**config.mk**
```make
export PLATFORM = asap7
export DESIGN_NAME = weight_col_sched_vert_16
export DESIGN_NICKNAME = d
export VERILOG_FILES = /design/src/rtl/weight_col_sched_vert_16_pkg.sv /design/src/rtl/weight_col_sched_vert_16_col_encode_8.sv /design/src/rtl/weight_col_sched_vert_16.sv
export SDC_FILE = /design/constraint.sdc
export NUM_CORES = 1
export LEC_CHECK = 0
export ABC_CLOCK_PERIOD_IN_PS = 2860
export BUFFER_PORTS_ARGS = -buffer_cell BUFx2_ASAP7_75t_R
export CELL_PAD_IN_SITES_DETAIL_PLACEMENT = 0
export CELL_PAD_IN_SITES_GLOBAL_PLACEMENT = 2
export CORE_MARGIN = 1
export CORE_UTILIZATION = 42
export CORNER = TC
export DETAILED_ROUTE_END_ITERATION = 7
export MAX_ROUTING_LAYER = M5
export PLACE_DENSITY = 0.95
export RECOVER_POWER = 50
export SKIP_CTS_REPAIR_TIMING = 1
export SLEW_MARGIN = 20
export SYNTH_ARGS = -nofsm -noshare
export SYNTH_HDL_FRONTEND = slang
export SYNTH_SLANG_ARGS = --single-unit
```
**constraint.sdc**
```tcl
# times in ps, capacitances in fF
create_clock -name clk_i -period 2860 [get_ports clk_i]
set_input_delay 429 -clock clk_i [delete_from_list [all_inputs] [get_ports clk_i]]
set_output_delay 429 -clock clk_i [all_outputs]
set_load 3 [all_outputs]
```
**src/rtl/weight_col_sched_vert_16_pkg.sv**
```systemverilog
// Shared constants and FSM state type for the vertical bit-serial MAC weight scheduler.
package weight_col_sched_vert_16_pkg;

  localparam int DATA_WIDTH = 8;   // weight element width = number of column beats
  localparam int VEC_LENGTH = 16;  // weights per vector
  localparam int SEL_WIDTH  = 3;   // per-slot activation select width (0..4)
  localparam int GROUP_SIZE = 8;   // weights per encoder group
  localparam int NUM_SLOTS  = 4;   // MAC slots per group
  localparam int BEAT_COUNT = 9;   // column beats plus one flush beat per vector

  typedef enum logic [1:0] {
    ST_IDLE  = 2'd0,
    ST_COL   = 2'd1,
    ST_FLUSH = 2'd2
  } state_e;

endpackage

```
**src/rtl/weight_col_sched_vert_16_col_encode_8.sv**
```systemverilog
// Encodes one 8-bit weight column into four MAC slots plus a skip-zero flag.
// The minority value (ones if at most four are set, otherwise zeros) is encoded,
// so at most four indices ever need a slot.
module col_encode_8
  import weight_col_sched_vert_16_pkg::*;
#(
  parameter int SEL_WIDTH = weight_col_sched_vert_16_pkg::SEL_WIDTH
) (
  input  logic [GROUP_SIZE-1:0]          col_i,
  output logic [NUM_SLOTS*SEL_WIDTH-1:0] sel_o,
  output logic [NUM_SLOTS-1:0]           val_o,
  output logic                           skip_o
);

  logic [3:0]                     cnt;
  logic                           skip;
  logic [GROUP_SIZE-1:0]          pick;
  logic [NUM_SLOTS-1:0]           used;
  logic [NUM_SLOTS*SEL_WIDTH-1:0] sel;
  logic                           placed;

  // Popcount, minority selection and greedy lowest-free-slot assignment.
  always_comb begin
    // NOTE: every variable gets a default before any conditional update, so no latch is inferred.
    cnt    = '0;
    used   = '0;
    sel    = '0;
    placed = 1'b0;
    for (int p = 0; p < GROUP_SIZE; p++) begin
      cnt = cnt + 4'(col_i[p]);
    end
    skip = (cnt <= 4'(NUM_SLOTS));
    pick = skip ? col_i : ~col_i;
    for (int p = 0; p < GROUP_SIZE; p++) begin
      if (pick[p]) begin
        placed = 1'b0;
        // Slot j sees local indices j..j+4, so index p may land in slots p-4..p.
        for (int j = 0; j < NUM_SLOTS; j++) begin
          if (!placed && !used[j] && (j >= p - NUM_SLOTS) && (j <= p)) begin
            used[j]                    = 1'b1;
            sel[j*SEL_WIDTH +: SEL_WIDTH] = SEL_WIDTH'(p - j);
            placed                     = 1'b1;
          end
        end
      end
    end
    sel_o  = sel;
    val_o  = used;
    skip_o = skip;
  end

endmodule

```
**src/rtl/weight_col_sched_vert_16.sv**
```systemverilog
// Weight-side encoder for the vertical bit-serial MAC: turns one accepted weight
// vector into eight column beats (LSB first) followed by one flush beat.
module weight_col_sched_vert_16
  import weight_col_sched_vert_16_pkg::*;
#(
  parameter int DATA_WIDTH = weight_col_sched_vert_16_pkg::DATA_WIDTH,
  parameter int VEC_LENGTH = weight_col_sched_vert_16_pkg::VEC_LENGTH,
  parameter int SEL_WIDTH  = weight_col_sched_vert_16_pkg::SEL_WIDTH
) (
  input  logic                             clk_i,
  input  logic                             reset_ni,
  input  logic                             w_valid_i,
  output logic                             w_ready_o,
  input  logic [VEC_LENGTH*DATA_WIDTH-1:0] w_data_i,
  input  logic                             cfg_en_mul_i,
  input  logic                             cfg_is_shift_mul_i,
  input  logic [2:0]                       cfg_mul_const_i,
  input  logic                             stall_i,
  output logic [8*SEL_WIDTH-1:0]           act_sel_o,
  output logic [7:0]                       act_val_o,
  output logic [2:0]                       column_idx_o,
  output logic                             is_msb_o,
  output logic [1:0]                       is_skip_zero_o,
  output logic [2:0]                       mul_const_o,
  output logic                             is_shift_mul_o,
  output logic                             en_mul_o,
  output logic                             en_acc_o,
  output logic                             load_accum_o,
  output logic                             busy_o,
  output logic                             done_o
);

  localparam int              NUM_GROUPS = VEC_LENGTH / GROUP_SIZE;
  localparam logic [2:0]      LAST_COL   = 3'(BEAT_COUNT - 2);

  state_e                          state_q, state_d;
  logic [2:0]                      col_q, col_d;
  logic [VEC_LENGTH*DATA_WIDTH-1:0] w_q, w_d;
  logic                            cfg_en_mul_q, cfg_en_mul_d;
  logic                            cfg_shift_q, cfg_shift_d;
  logic [2:0]                      cfg_const_q, cfg_const_d;

  logic [8*SEL_WIDTH-1:0] act_sel_q, act_sel_d;
  logic [7:0]             act_val_q, act_val_d;
  logic [2:0]             col_idx_q, col_idx_d;
  logic                   is_msb_q, is_msb_d;
  logic [1:0]             skip_q, skip_d;
  logic [2:0]             mul_const_q, mul_const_d;
  logic                   shift_q, shift_d;
  logic                   en_mul_q, en_mul_d;
  logic                   en_acc_q, en_acc_d;
  logic                   load_q, load_d;
  logic                   done_q, done_d;

  logic                             accept;
  logic                             load_col, load_flush, go_idle;
  logic [2:0]                       src_col;
  logic [VEC_LENGTH*DATA_WIDTH-1:0] src_w;
  logic [VEC_LENGTH-1:0]            grp_col;
  logic [8*SEL_WIDTH-1:0]           enc_sel;
  logic [7:0]                       enc_val;
  logic [1:0]                       enc_skip;

  assign w_ready_o = (state_q == ST_IDLE) || ((state_q == ST_FLUSH) && !stall_i);
  assign accept    = w_valid_i && w_ready_o;

  // Select the column for the next beat: column 0 of the incoming vector on accept,
  // otherwise the following column of the captured vector.
  always_comb begin
    src_col = accept ? 3'd0 : col_q + 3'd1;
    src_w   = accept ? w_data_i : w_q;
    grp_col = '0;
    for (int i = 0; i < VEC_LENGTH; i++) begin
      grp_col[i] = src_w[i*DATA_WIDTH + int'(src_col)];
    end
  end

  for (genvar g = 0; g < NUM_GROUPS; g++) begin : g_enc
    col_encode_8 #(.SEL_WIDTH(SEL_WIDTH)) u_enc (
      .col_i  (grp_col[g*GROUP_SIZE +: GROUP_SIZE]),
      .sel_o  (enc_sel[g*NUM_SLOTS*SEL_WIDTH +: NUM_SLOTS*SEL_WIDTH]),
      .val_o  (enc_val[g*NUM_SLOTS +: NUM_SLOTS]),
      .skip_o (enc_skip[g])
    );
  end

  // Next-state logic: capture on handshake, walk the columns, then flush.
  always_comb begin
    state_d      = state_q;
    col_d        = col_q;
    w_d          = w_q;
    cfg_en_mul_d = cfg_en_mul_q;
    cfg_shift_d  = cfg_shift_q;
    cfg_const_d  = cfg_const_q;
    load_col     = 1'b0;
    load_flush   = 1'b0;
    go_idle      = 1'b0;
    if (accept) begin
      state_d      = ST_COL;
      col_d        = 3'd0;
      w_d          = w_data_i;
      cfg_en_mul_d = cfg_en_mul_i;
      cfg_shift_d  = cfg_is_shift_mul_i;
      cfg_const_d  = cfg_mul_const_i;
      load_col     = 1'b1;
    end else begin
      case (state_q)
        ST_IDLE: ;
        ST_COL: begin
          if (!stall_i) begin
            if (col_q == LAST_COL) begin
              state_d    = ST_FLUSH;
              load_flush = 1'b1;
            end else begin
              col_d    = col_q + 3'd1;
              load_col = 1'b1;
            end
          end
        end
        ST_FLUSH: begin
          if (!stall_i) begin
            state_d = ST_IDLE;
            go_idle = 1'b1;
          end
        end
        default: begin
          state_d = ST_IDLE;
          go_idle = 1'b1;
        end
      endcase
    end
  end

  // Beat assembly: column beat, flush beat, or quiet outputs; otherwise hold.
  always_comb begin
    act_sel_d   = act_sel_q;
    act_val_d   = act_val_q;
    col_idx_d   = col_idx_q;
    is_msb_d    = is_msb_q;
    skip_d      = skip_q;
    mul_const_d = mul_const_q;
    shift_d     = shift_q;
    en_mul_d    = en_mul_q;
    en_acc_d    = en_acc_q;
    load_d      = load_q;
    done_d      = done_q;
    if (load_col) begin
      act_sel_d   = enc_sel;
      act_val_d   = enc_val;
      col_idx_d   = src_col;
      is_msb_d    = (src_col == LAST_COL);
      skip_d      = enc_skip;
      mul_const_d = cfg_const_d;
      shift_d     = cfg_shift_d;
      en_mul_d    = (src_col == 3'd0) && cfg_en_mul_d;
      en_acc_d    = 1'b1;
      load_d      = (src_col == 3'd0);
      done_d      = 1'b0;
    end else if (load_flush) begin
      act_sel_d = '0;
      act_val_d = '0;
      col_idx_d = 3'd0;
      is_msb_d  = 1'b0;
      skip_d    = 2'b11;
      en_mul_d  = 1'b0;
      en_acc_d  = 1'b1;
      load_d    = 1'b0;
      done_d    = 1'b1;
    end else if (go_idle) begin
      act_sel_d   = '0;
      act_val_d   = '0;
      col_idx_d   = 3'd0;
      is_msb_d    = 1'b0;
      skip_d      = 2'b00;
      mul_const_d = 3'd0;
      shift_d     = 1'b0;
      en_mul_d    = 1'b0;
      en_acc_d    = 1'b0;
      load_d      = 1'b0;
      done_d      = 1'b0;
    end
  end

  // Sequencing state and the captured vector/config.
  always_ff @(posedge clk_i or negedge reset_ni) begin
    if (!reset_ni) begin
      // NOTE: sequential state uses non-blocking assignment so all registers update together.
      state_q      <= ST_IDLE;
      col_q        <= 3'd0;
      w_q          <= '0;
      cfg_en_mul_q <= 1'b0;
      cfg_shift_q  <= 1'b0;
      cfg_const_q  <= 3'd0;
    end else begin
      state_q      <= state_d;
      col_q        <= col_d;
      w_q          <= w_d;
      cfg_en_mul_q <= cfg_en_mul_d;
      cfg_shift_q  <= cfg_shift_d;
      cfg_const_q  <= cfg_const_d;
    end
  end

  // Registered beat outputs.
  always_ff @(posedge clk_i or negedge reset_ni) begin
    if (!reset_ni) begin
      act_sel_q   <= '0;
      act_val_q   <= '0;
      col_idx_q   <= 3'd0;
      is_msb_q    <= 1'b0;
      skip_q      <= 2'b00;
      mul_const_q <= 3'd0;
      shift_q     <= 1'b0;
      en_mul_q    <= 1'b0;
      en_acc_q    <= 1'b0;
      load_q      <= 1'b0;
      done_q      <= 1'b0;
    end else begin
      act_sel_q   <= act_sel_d;
      act_val_q   <= act_val_d;
      col_idx_q   <= col_idx_d;
      is_msb_q    <= is_msb_d;
      skip_q      <= skip_d;
      mul_const_q <= mul_const_d;
      shift_q     <= shift_d;
      en_mul_q    <= en_mul_d;
      en_acc_q    <= en_acc_d;
      load_q      <= load_d;
      done_q      <= done_d;
    end
  end

  assign act_sel_o      = act_sel_q;
  assign act_val_o      = act_val_q;
  assign column_idx_o   = col_idx_q;
  assign is_msb_o       = is_msb_q;
  assign is_skip_zero_o = skip_q;
  assign mul_const_o    = mul_const_q;
  assign is_shift_mul_o = shift_q;
  assign en_mul_o       = en_mul_q;
  assign load_accum_o   = load_q;
  // A stalled beat is held but must not be consumed downstream.
  assign en_acc_o       = en_acc_q && !stall_i;
  assign done_o         = done_q && !stall_i;
  assign busy_o         = (state_q != ST_IDLE);

endmodule

```
Word level (Yosys, flattened, before mapping):

Index checks and enable logic that the tools add are counted.

* bits in registers: 184
* latch bits: 0
* memory bits (writable): 0
* ROM bits: 0
* input port bits: 137
* output and inout bits: 48
* word-level logic and storage cells: 381
* memories kept: 0

* add/sub/neg operators: 30
* multiply operators: 0
* divide/modulo/power cells: 0
* order comparisons: 18
* equality and inequality tests: 11
* shifts and indexed selects: 0
* multiplexer cells: 232
* bitwise operators: 2
* reductions and logical operators: 71

Operators with widths (number)
* $mux 3: 47
* $mux 1: 133
* $mux 128: 1
* $bmux 1 s7: 15
* $mux 24: 3
* $add 7x3->8 const A: 8
* $lt 8x8->1 const B: 8
* $add 4x1->4: 12
* $mux 8: 5
* $logic_not 1->1: 37
* $mux 9: 4
* $lt 7x8->1 const B: 4
* $add 6x3->7 const A: 4
* $mux 12: 2
* $mux 6: 4
* $logic_and 1x1->1: 23
* $mux 2: 11
* $lt 6x8->1 const B: 2
* $mux 4: 4
* $not 8->8: 2
* $add 5x3->6 const A: 2
* $ne 3x3->1 const B: 3
* $le 4x3->1 const B: 2
* $lt 3x8->1 const B: 1
* other kinds (21): 27

Logic depth before layout (Yosys ltp):

Gate-level depths: netlist of the first run.

* word-level depth: 76
* mapped depth: 25
* gate-level depth less buffers: 19

By module:

A second synthesis of the first run with hierarchy kept.

* cells, all modules: 1126
* area, all modules: 156.881 µm²

By module, submodules not included
* weight_col_sched_vert_16: instances 1, cells each 888, area each 132.182 µm², seq. area each 69.372 µm²
* col_encode_8 (g_enc[0].u_enc): instances 1, cells each 124, area each 12.947 µm², seq. area each 0.000 µm²
* col_encode_8 (g_enc[1].u_enc): instances 1, cells each 114, area each 11.751 µm², seq. area each 0.000 µm²

Worst setup path before layout of the first run:

No wires, ideal clock.

* path type: input to register
* from: input port stall_i
* to: register act_sel_q[18], in the netlist act_sel_o[18]
* setup time: 27.2 ps
* arrival time: 1195.7 ps
* data required time: 2832.8 ps
* slack: 1637.0 ps
* stages on the path: 25
* path buffers: 6
* cells stage by stage: BUFx4f > INVx2 > BUFx3 > OAI21x1 > BUFx3 > BUFx6f > AND2x2 > OA211x2 > OR3x1 > BUFx3 > FAx1 > XNOR2x2 > FAx1 > FAx1 > INVx1 > FAx1 > NAND2x1 > NAND2x1 > OR3x1 > AND3x2 > BUFx6f > XNOR2x2 > AO31x2 > OA33x2 > OAI22x1

* cells in the longest elaborated chain, start to end: 46
* elaborated cells between the ends (all ways): 116
* classes of those cells: add/sub: 15; order compare: 1; mux: 76; bitwise: 1; reduce/logical: 23

Ends and longest elaborated chain
* from (decl): RTL line weight_col_sched_vert_16.sv:18 `input logic stall_i,`
* $logic_not 1->1: RTL line weight_col_sched_vert_16.sv:64 `assign w_ready_o = (state_q == ST_IDLE) || ((state_q == ST_FLUSH) && !stall_i);`
* $logic_and 1x1->1: RTL line weight_col_sched_vert_16.sv:64
* $logic_or 1x1->1: RTL line weight_col_sched_vert_16.sv:64
* $logic_and 1x1->1: RTL line weight_col_sched_vert_16.sv:65 `assign accept = w_valid_i && w_ready_o;`
* $mux 3: RTL line weight_col_sched_vert_16.sv:70 `src_col = accept ? 3'd0 : col_q + 3'd1;`
* $add 7x3->8: RTL line weight_col_sched_vert_16.sv:74 `grp_col[i] = src_w[i*DATA_WIDTH + int'(src_col)];`
* $bmux 1 s7: RTL line weight_col_sched_vert_16.sv:74
* $mux 1 (implied by the code) (2 in series): RTL line weight_col_sched_vert_16.sv:74
* (+29 left out)
* $mux 4: RTL line weight_col_sched_vert_16_col_encode_8.sv:35 `if (pick[p]) begin`
* $logic_not 1->1: RTL line weight_col_sched_vert_16_col_encode_8.sv:39 `if (!placed && !used[j] && (j >= p - NUM_SLOTS) && (j <= p)) begin`
* $logic_and 1x1->1: RTL line weight_col_sched_vert_16_col_encode_8.sv:39
* $mux 3 / $mux 1 (equally long branches): RTL line weight_col_sched_vert_16_col_encode_8.sv:39
* $mux 9 / $mux 3 (equally long branches): RTL line weight_col_sched_vert_16_col_encode_8.sv:35
* $mux 3: RTL line weight_col_sched_vert_16_col_encode_8.sv:39
* $mux 6: RTL line weight_col_sched_vert_16_col_encode_8.sv:35
* $mux 24: RTL line weight_col_sched_vert_16.sv:147 `if (load_col) begin`
* to (signal assigned): RTL line weight_col_sched_vert_16.sv:219 `act_sel_q <= act_sel_d;`
* to (decl): RTL line weight_col_sched_vert_16.sv:43 `logic [8*SEL_WIDTH-1:0] act_sel_q, act_sel_d;`

Several ways; a longest one is shown, not always the timed one. The select of a mux whose other input is x is not followed.
A chain may end at the register's enable or synchronous reset.

Worst setup path in the final report of the first run:

* from: input port stall_i
* to: register act_sel_q[18], in the netlist act_sel_o[18]

* elaborated cells between the ends (all ways): 116
* classes of those cells: add/sub: 15; order compare: 1; mux: 76; bitwise: 1; reduce/logical: 23

RTL lines
* $logic_not 1->1 *: RTL line weight_col_sched_vert_16.sv:64
* $logic_and 1x1->1 *: RTL line weight_col_sched_vert_16.sv:64
* $logic_or 1x1->1 *: RTL line weight_col_sched_vert_16.sv:64
* $logic_and 1x1->1 *: RTL line weight_col_sched_vert_16.sv:65
* $mux 128 *
* net src_w[80]: RTL line weight_col_sched_vert_16.sv:58 `logic [VEC_LENGTH*DATA_WIDTH-1:0] src_w;`
* $bmux 1 s7: RTL line weight_col_sched_vert_16.sv:74
* $mux 1 (implied by the code) (2 in series): RTL line weight_col_sched_vert_16.sv:74
* (+29 left out)
* $mux 4: RTL line weight_col_sched_vert_16_col_encode_8.sv:35
* $logic_not 1->1: RTL line weight_col_sched_vert_16_col_encode_8.sv:39
* $logic_and 1x1->1: RTL line weight_col_sched_vert_16_col_encode_8.sv:39
* $mux 3 / $mux 1 (equally long branches): RTL line weight_col_sched_vert_16_col_encode_8.sv:39
* $mux 9 / $mux 3 (equally long branches): RTL line weight_col_sched_vert_16_col_encode_8.sv:35
* $mux 3: RTL line weight_col_sched_vert_16_col_encode_8.sv:39
* $mux 6 *: RTL line weight_col_sched_vert_16_col_encode_8.sv:35
* $mux 24 *: RTL line weight_col_sched_vert_16.sv:147

The timed path passes the listed nets; every way through them passes the cells marked *. The select of a mux whose other input is x is not followed.

==> metrics list, run 1 <==
* Core area: 371 um2
- Number of hold violations in the final report: 0
- Vias in the first global route: 10280
- Clock latency at the later pin of the worst-skew pair: 88 ps
- Based on the critical path, the design can be clocked at up to 0.696 GHz.
* Startpoint-to-endpoint class of the critical path: in -> reg
- Count of endpoints failing setup in the final report: 0
- Buffers placed on the I/O ports in this run total 184.
- Prior to clock tree synthesis, the placed netlist has a worst setup slack of 1409 ps.
* Total vias in the final route: 11386
* Antenna-violating nets left: 0
* Starting density of the core: 42.5%
- Antenna Diode Count: 0
- In this run the vertical extent of the chip is 21.4 um.
- For this block, the initial DRC count from the detailed router was 417.
* Skew final: 7.59 ps
- Sequential elements use 44.0% of the synthesized area.
* Worst slew margin relative to its limit: -36.7%
- In this run the core area contains 71 standard-cell rows.
- Final min period: 1438 ps
- Gpl congestion: 0.630
- After global routing the overflow that remains totals 0.
- For this run, design rule violations remaining after detail routing come to 0.
* Share of flip-flops with an asynchronous set or reset after synthesis: 100%
- Buffer depth of the longest clock path: 2
- Startpoint type of the worst setup path: input port
- The routed design has 3660 um of wire.
- Growth of design area from synthesis to finish: 16.0%
* CTS tree: done
* RSZ-0062 raised after global routing: no
- Setup slack of the critical path after layout: 1422 ps
- The die is 21.4 um wide.
- Crit path max fanout: 99
- Detailed-router iteration count before antenna repair: 4
- Number of distinct library cell variants in the gate-level netlist after synthesis: 46
- In the routed layout, each cell is associated on average with a via count of 7.28.
- # H-tree levels: 4
- The filler cells instantiated in the layout total 1980.
- Largest net degree at the start of global routing: 100
- Fin. max-slew vios: 188
- Detailed placer's ending HPWL: 2680 um
- The clock drives 183 sinks.
- MaxCap Viol Count: 0
* Clk slew on worst S/H paths: 17 ps
- In this run the biggest area consumer among cell types represents 44.0% of the synthesized area.
- At the worst endpoint, the required time is 2913 ps.
- Number of warnings issued by yosys: 1
- Total negative setup slack: 0 ps
- The checks that failed: slew limit.
- Area contributors post-synth: DFFASRHQNx1_ASAP7_75t_R, OA21x2_ASAP7_75t_R, AO21x1_ASAP7_75t_R, NAND2x1_ASAP7_75t_R, NOR2x1_ASAP7_75t_R
* Top cells by instance count after synthesis: DFFASRHQNx1_ASAP7_75t_R, AO21x1_ASAP7_75t_R, OA21x2_ASAP7_75t_R
- In this run, CTS created clock tree buffers numbering 17.
- Total number of nets in the final design: 1553
- Synthesis produced 1095 cells.
- The cell sitting at the root of the clock tree is a BUFx4_ASAP7_75t_R.
- For this run, the leading register cell type out of synthesis is DFFASRHQNx1_ASAP7_75t_R.
- First-pass GRT wire length: 5620 um
- STA puts the critical path data arrival time at 1491 ps.
* I/O Pins: 185
* Mapped Area: 158 um2
- Period utilisation layout: 50.3%
- In the final layout, the share of cells above drive strength 1 is 34.3%.
- Wirelength per Cell: 2.34 um
- Cell accounting for the most synthesized area: DFFASRHQNx1_ASAP7_75t_R
* Most used standard cell by instance count after synthesis: DFFASRHQNx1_ASAP7_75t_R
- Transition time at the pin with the least slew margin: 437 ps
- Area enclosed by the die boundary: 457 um2
- Endpoint kind of the worst setup timing path: register
- Outcome: complete, but fails checks
* Number of register bits inferred by synthesis: 183
- Mapped Avg Cell Area: 0.144 um2
- GR Util All Layers: 12.7%
* Hold Path Class: reg -> reg
[placed cells by master (no fill, tap or decap), types with 20 or more instances in the layout]
cell type,netlist,final
TIEHIx1_ASAP7_75t_R,1,183
OR2x2_ASAP7_75t_R,20,20
OR3x1_ASAP7_75t_R,35,35
OA211x2_ASAP7_75t_R,44,44
INVx1_ASAP7_75t_R,86,87
NAND2x1_ASAP7_75t_R,93,93
BUFx2_ASAP7_75t_R,56,187
OAI21x1_ASAP7_75t_R,23,23
DFFASRHQNx1_ASAP7_75t_R,183,183
AND3x1_ASAP7_75t_R,21,21
AO221x1_ASAP7_75t_R,22,22
AND2x2_ASAP7_75t_R,59,59
XNOR2x2_ASAP7_75t_R,20,20
NOR2x1_ASAP7_75t_R,80,80
OA21x2_ASAP7_75t_R,95,95
AO21x1_ASAP7_75t_R,108,108
[cell families after synthesis]
group,share of synthesized area (%)
AOI/OAI and AO/OA,26.5
and+or+nand+nor,19.0
DFF,44.0
buffers and inverters,6.68
xor gates and xnor gates,2.46
adders and majority gates,1.28
other,0.0278
[layer usage]
layer,GRT usage [%],up-vias,routed length [um]
M7,-,-,0
M6,-,0,0
M5,2.90,0,144
M4,2.08,118,303
M3,18.4,676,1710
M2,24.4,6378,1500
M1,-,4214,-
[path summary, 6_finish.rpt]
path                         startpoint       endpoint  slack, ps  cells past startpoint
max                             stall_i  act_sel_o[18]       1422                     21
min                        act_val_o[0]   act_val_o[0]         56                      1
max reg2reg                  state_q[1]  act_sel_o[18]       1726                     19
min reg2reg                act_val_o[0]   act_val_o[0]         56                      1
max in group asynchronous      reset_ni        w_q[59]       2090                      3
min in group asynchronous      reset_ni   act_sel_o[4]        412                      1
[registers in the layout, summed over array words and instances (netlist names), 2 cells and up]
signal / count
act_sel_o: 24
act_val_o: 8
cfg_const_q: 3
col_q: 3
column_idx_o: 3
is_skip_zero_o: 2
mul_const_o: 3
state_q: 2
w_q: 128
[final cells by class]
| cell class | count | area (um2) | area share, % |
|---|---|---|---|
| Inverter | 87 | 3.81 | 2.08 |
| Tap cell | 142 | 4.14 | 2.27 |
| Clock buffer | 23 | 4.48 | 2.45 |
| Timing Repair Buffer | 194 | 14.4 | 7.86 |
| Multi-Input combinational cell | 744 | 77.6 | 42.5 |
| Sequential cell | 183 | 69.4 | 38.0 |
| Tie cell | 183 | 8.00 | 4.38 |
| Clock inverter | 8 | 0.948 | 0.519 |
[worst max-delay path: stages]
cell	delay, ps
BUFx2_ASAP7_75t_R	29
INVx1_ASAP7_75t_R	39
OAI21x1_ASAP7_75t_R	42
BUFx2_ASAP7_75t_R	190
AO21x1_ASAP7_75t_R	58
OA211x2_ASAP7_75t_R	30
OR3x1_ASAP7_75t_R	54
FAx1_ASAP7_75t_R	78
XNOR2x2_ASAP7_75t_R	50
FAx1_ASAP7_75t_R	73
FAx1_ASAP7_75t_R	39
INVx1_ASAP7_75t_R	24
FAx1_ASAP7_75t_R	85
NAND2x1_ASAP7_75t_R	31
NAND2x1_ASAP7_75t_R	13
OR3x1_ASAP7_75t_R	36
AND3x2_ASAP7_75t_R	40
OA211x2_ASAP7_75t_R	48
OR2x2_ASAP7_75t_R	31
OA33x2_ASAP7_75t_R	44
OAI22x1_ASAP7_75t_R	15
[through the flow]
stage | utilization, % | cell area (um2) | std cells | hold slack (ps)
finish | 49.3 | 183 | 1564 | 55.6
global route | 49.3 | 183 | 1564 | 57.1
CTS | 49.3 | 183 | 1561 | 56.3
detailed placement | 47.8 | 177 | 1530 | 56.9
global placement | 47.8 | 177 | 1530 | 57.0
floorplan | - | 166 | 1277 | 54.8
Power of run 1 is not shown: default switching activity piles up to over one toggle a cycle in this logic, so the estimate is an artifact.
==> run 2, diff against run 1 <==
--- a/config.mk
+++ b/config.mk
@@ -5,16 +5,16 @@
 export SDC_FILE = /design/constraint.sdc
 export NUM_CORES = 1
 export LEC_CHECK = 0
-export ABC_CLOCK_PERIOD_IN_PS = 2860
+export ABC_CLOCK_PERIOD_IN_PS = 1265
 export BUFFER_PORTS_ARGS = -buffer_cell BUFx2_ASAP7_75t_R
 export CELL_PAD_IN_SITES_DETAIL_PLACEMENT = 0
 export CELL_PAD_IN_SITES_GLOBAL_PLACEMENT = 2
 export CORE_MARGIN = 1
-export CORE_UTILIZATION = 42
+export CORE_UTILIZATION = 35
 export CORNER = TC
 export DETAILED_ROUTE_END_ITERATION = 7
 export MAX_ROUTING_LAYER = M5
-export PLACE_DENSITY = 0.95
+export PLACE_DENSITY = 0.86
 export RECOVER_POWER = 50
 export SKIP_CTS_REPAIR_TIMING = 1
 export SLEW_MARGIN = 20
==> constraint.sdc (replaced) <==
# times in ps, capacitances in fF
create_clock -name clk_i -period 1265 [get_ports clk_i]
set_input_delay 189.75 -clock clk_i [delete_from_list [all_inputs] [get_ports clk_i]]
set_output_delay 189.75 -clock clk_i [all_outputs]
set_load 3 [all_outputs]
==> run 2 against run 1 <==
  * The run still ends with slew limit unresolved
  * Design area up 0.26%
  * Global-route usage down 1.4 points
  * Critical path depth down 1
  * Clock-buffer cell count unchanged
  * Flip-flop and latch count unchanged
==> metrics list, run 2 (synthesized netlist as in run 1, its figures left out) <==
- Clock latency at the later pin of the worst-skew pair: 90 ps
- The core region is 446 um2.
* Final min period: 1074 ps
- For the pin with the worst max-slew slack, the measured transition is 379 ps.
- Headroom to the max-slew limit came out at -18.4%.
- Commonest cells after routing, fill and taps aside: BUFx2_ASAP7_75t_R, DFFASRHQNx1_ASAP7_75t_R, TIEHIx1_ASAP7_75t_R
- The worst setup path is launched from an input port.
- Number of hold violations in the final report: 0
* Drt first-iter violations: 386
- The min-delay analysis places its worst path in the category reg -> reg.
* Cell depth of the worst hold path: 1
- Across the routed clock network, the largest skew measured is 7.83 ps.
- Total Routed Length: 3870 um
- Input and output buffers added on the ports amount to 184.
- Wire segments on M4 add up to 342 um in the final route.
* Wirelength per Cell: 2.44 um
- Max-cap violations in this run came to 0.
- The critical path in this run is classified as in -> reg.
- Horiz. Die Dim: 23.2 um
- Detailed routing placed a total of 1780 um of wire on M3.
- Startpoint of the most critical hold path: column_idx_o[2]
- Static timing analysis puts the maximum clock frequency at 0.931 GHz.
* Crit path max fanout: 52
* I/O Pins: 185
* GR Util All Layers: 11.3%
* Beginning of the worst register-to-register path: col_q[0]
- The area growth from synthesis to layout is 16.3%.
- The first global-routing pass estimated 5820 um of wire.
- Root Driver: BUFx4_ASAP7_75t_R
- Detailed placer's ending HPWL: 2860 um
* Antenna Diode Count: 0
- Capture endpoint of the worst hold path: column_idx_o[2]
- For this run the aggregate overflow at the end of global routing stands at 0.
* Endpoint of the worst register-to-register path: act_sel_o[18]
- Outcome: complete, but fails checks
- Of the cells placed in the final design, the portion with a size suffix greater than 1 is 34.5%.
- In this run the vertical extent of the chip is 23.2 um.
- Starting density of the core: 35.3%
- The die covers 539 um2.
- Number of buffers added by the clock tree synthesis step: 17
- Buffer depth of the longest clock path: 2
- At the worst endpoint, the arrival time is 1131 ps.
* Via density per instance: 7.29
- Register-to-register setup slack: 209 ps
- The number of cells on the worst reg-to-reg path is 20.
- Detailed-router iteration count before antenna repair: 4
* Antenna-violating nets left: 0
- The final max-slew violation count was 74.
- Vias in the first global route: 10205
- Setup violations remaining at the end of the flow were counted as 0.
- Routability-driven placement finished with a final weighted congestion of 0.616.
- Total vias in the final route: 11534
- STA classifies the critical path endpoint as a register.
* Clk slew on worst S/H paths: 17 ps
* Most common cell after layout, fill and taps aside: BUFx2_ASAP7_75t_R
* Required arrival time at the worst endpoint: 1322 ps
* Sum of routed wire segments on M2: 1640 um
- TritonCTS built the clock tree.
- Total number of nets in the final design: 1557
- # fillers: 2301
- Violations in the final reports: slew limit
* TritonCTS sink count: 183
* Period utilisation layout: 84.9%
- # H-tree levels: 4
- RSZ-0062 raised after global routing: no
- Total negative setup slack: 0 ps
- In the routed design, unresolved DRC markers number 0.
* Flip-flop count of the largest register after layout: 128
- Row generation in the floorplan step produced 78 rows.
* Largest net degree at the start of global routing: 112
- Reg with most FFs: w_q
-- run 2: changes by cell type in the layout (fill, tap and decap cells not counted), sizes merged --
cell / delta
BUF: +4
-- run 2: layout make-up --
| class | instances | area, um2 | share of cell area [%] |
|---|---|---|---|
| sequential | 183 | 69.4 | 37.9 |
| multi-input combinational | 744 | 77.6 | 42.4 |
| clock buffer | 23 | 4.24 | 2.32 |
| clock inverter | 8 | 0.977 | 0.533 |
| tie | 183 | 8.00 | 4.37 |
| tap | 156 | 4.55 | 2.48 |
| timing repair buffer | 198 | 14.6 | 7.98 |
| inverter | 87 | 3.81 | 2.08 |
-- run 2: critical path, cell delays in order --
cell and delay [ps]:
BUFx2_ASAP7_75t_R 28, INVx1_ASAP7_75t_R 39, OAI21x1_ASAP7_75t_R 61, BUFx2_ASAP7_75t_R 117, NAND2x1_ASAP7_75t_R 82, OA211x2_ASAP7_75t_R 71, NOR2x1_ASAP7_75t_R 12, AO21x1_ASAP7_75t_R 31
FAx1_ASAP7_75t_R 68, FAx1_ASAP7_75t_R 39, INVx1_ASAP7_75t_R 24, FAx1_ASAP7_75t_R 85, NAND2x1_ASAP7_75t_R 30, NAND2x1_ASAP7_75t_R 12, OR3x1_ASAP7_75t_R 35, AND3x2_ASAP7_75t_R 40
OA211x2_ASAP7_75t_R 48, OR2x2_ASAP7_75t_R 32, OA33x2_ASAP7_75t_R 44, OAI22x1_ASAP7_75t_R 15
-- run 2: how the worst max path moves through the flow --
stage | start | endpoint
6_report | stall_i | act_sel_o[18]
2_1_floorplan | stall_i | act_sel_o[18]
3_5_place_dp | stall_i | act_sel_o[21]
4_1_cts | col_q[1] | act_sel_o[18]
3_3_place_gp | stall_i | act_sel_o[21]
5_1_grt | stall_i | act_sel_o[18]
-- run 2: through the flow --
| step | std cells | hold WS [ps] | instance area, um2 | util [%] | setup WS (ps) |
|---|---|---|---|---|---|
| final | 1582 | 57.2 | 183 | 41.1 | 191 |
| after CTS | 1580 | 57.0 | 183 | 41.1 | 215 |
| after global routing | 1582 | 58.9 | 183 | 41.1 | 153 |
| after floorplan | 1277 | 54.8 | 166 | - | 281 |
| after global placement | 1549 | 56.6 | 178 | 39.9 | 168 |
| after detailed placement | 1549 | 57.5 | 178 | 39.9 | 154 |
-- run 2: per-layer routing --
metal	global-route usage (%)	vias to the layer above	share of wire, %
M1	-	4222	-
M2	21.9	6512	42
M3	15.9	690	46
M4	2.66	110	8.8
M5	2.15	0	2.7
M6	-	0	0
M7	-	-	0
Power of run 2 is left out for the same reason.
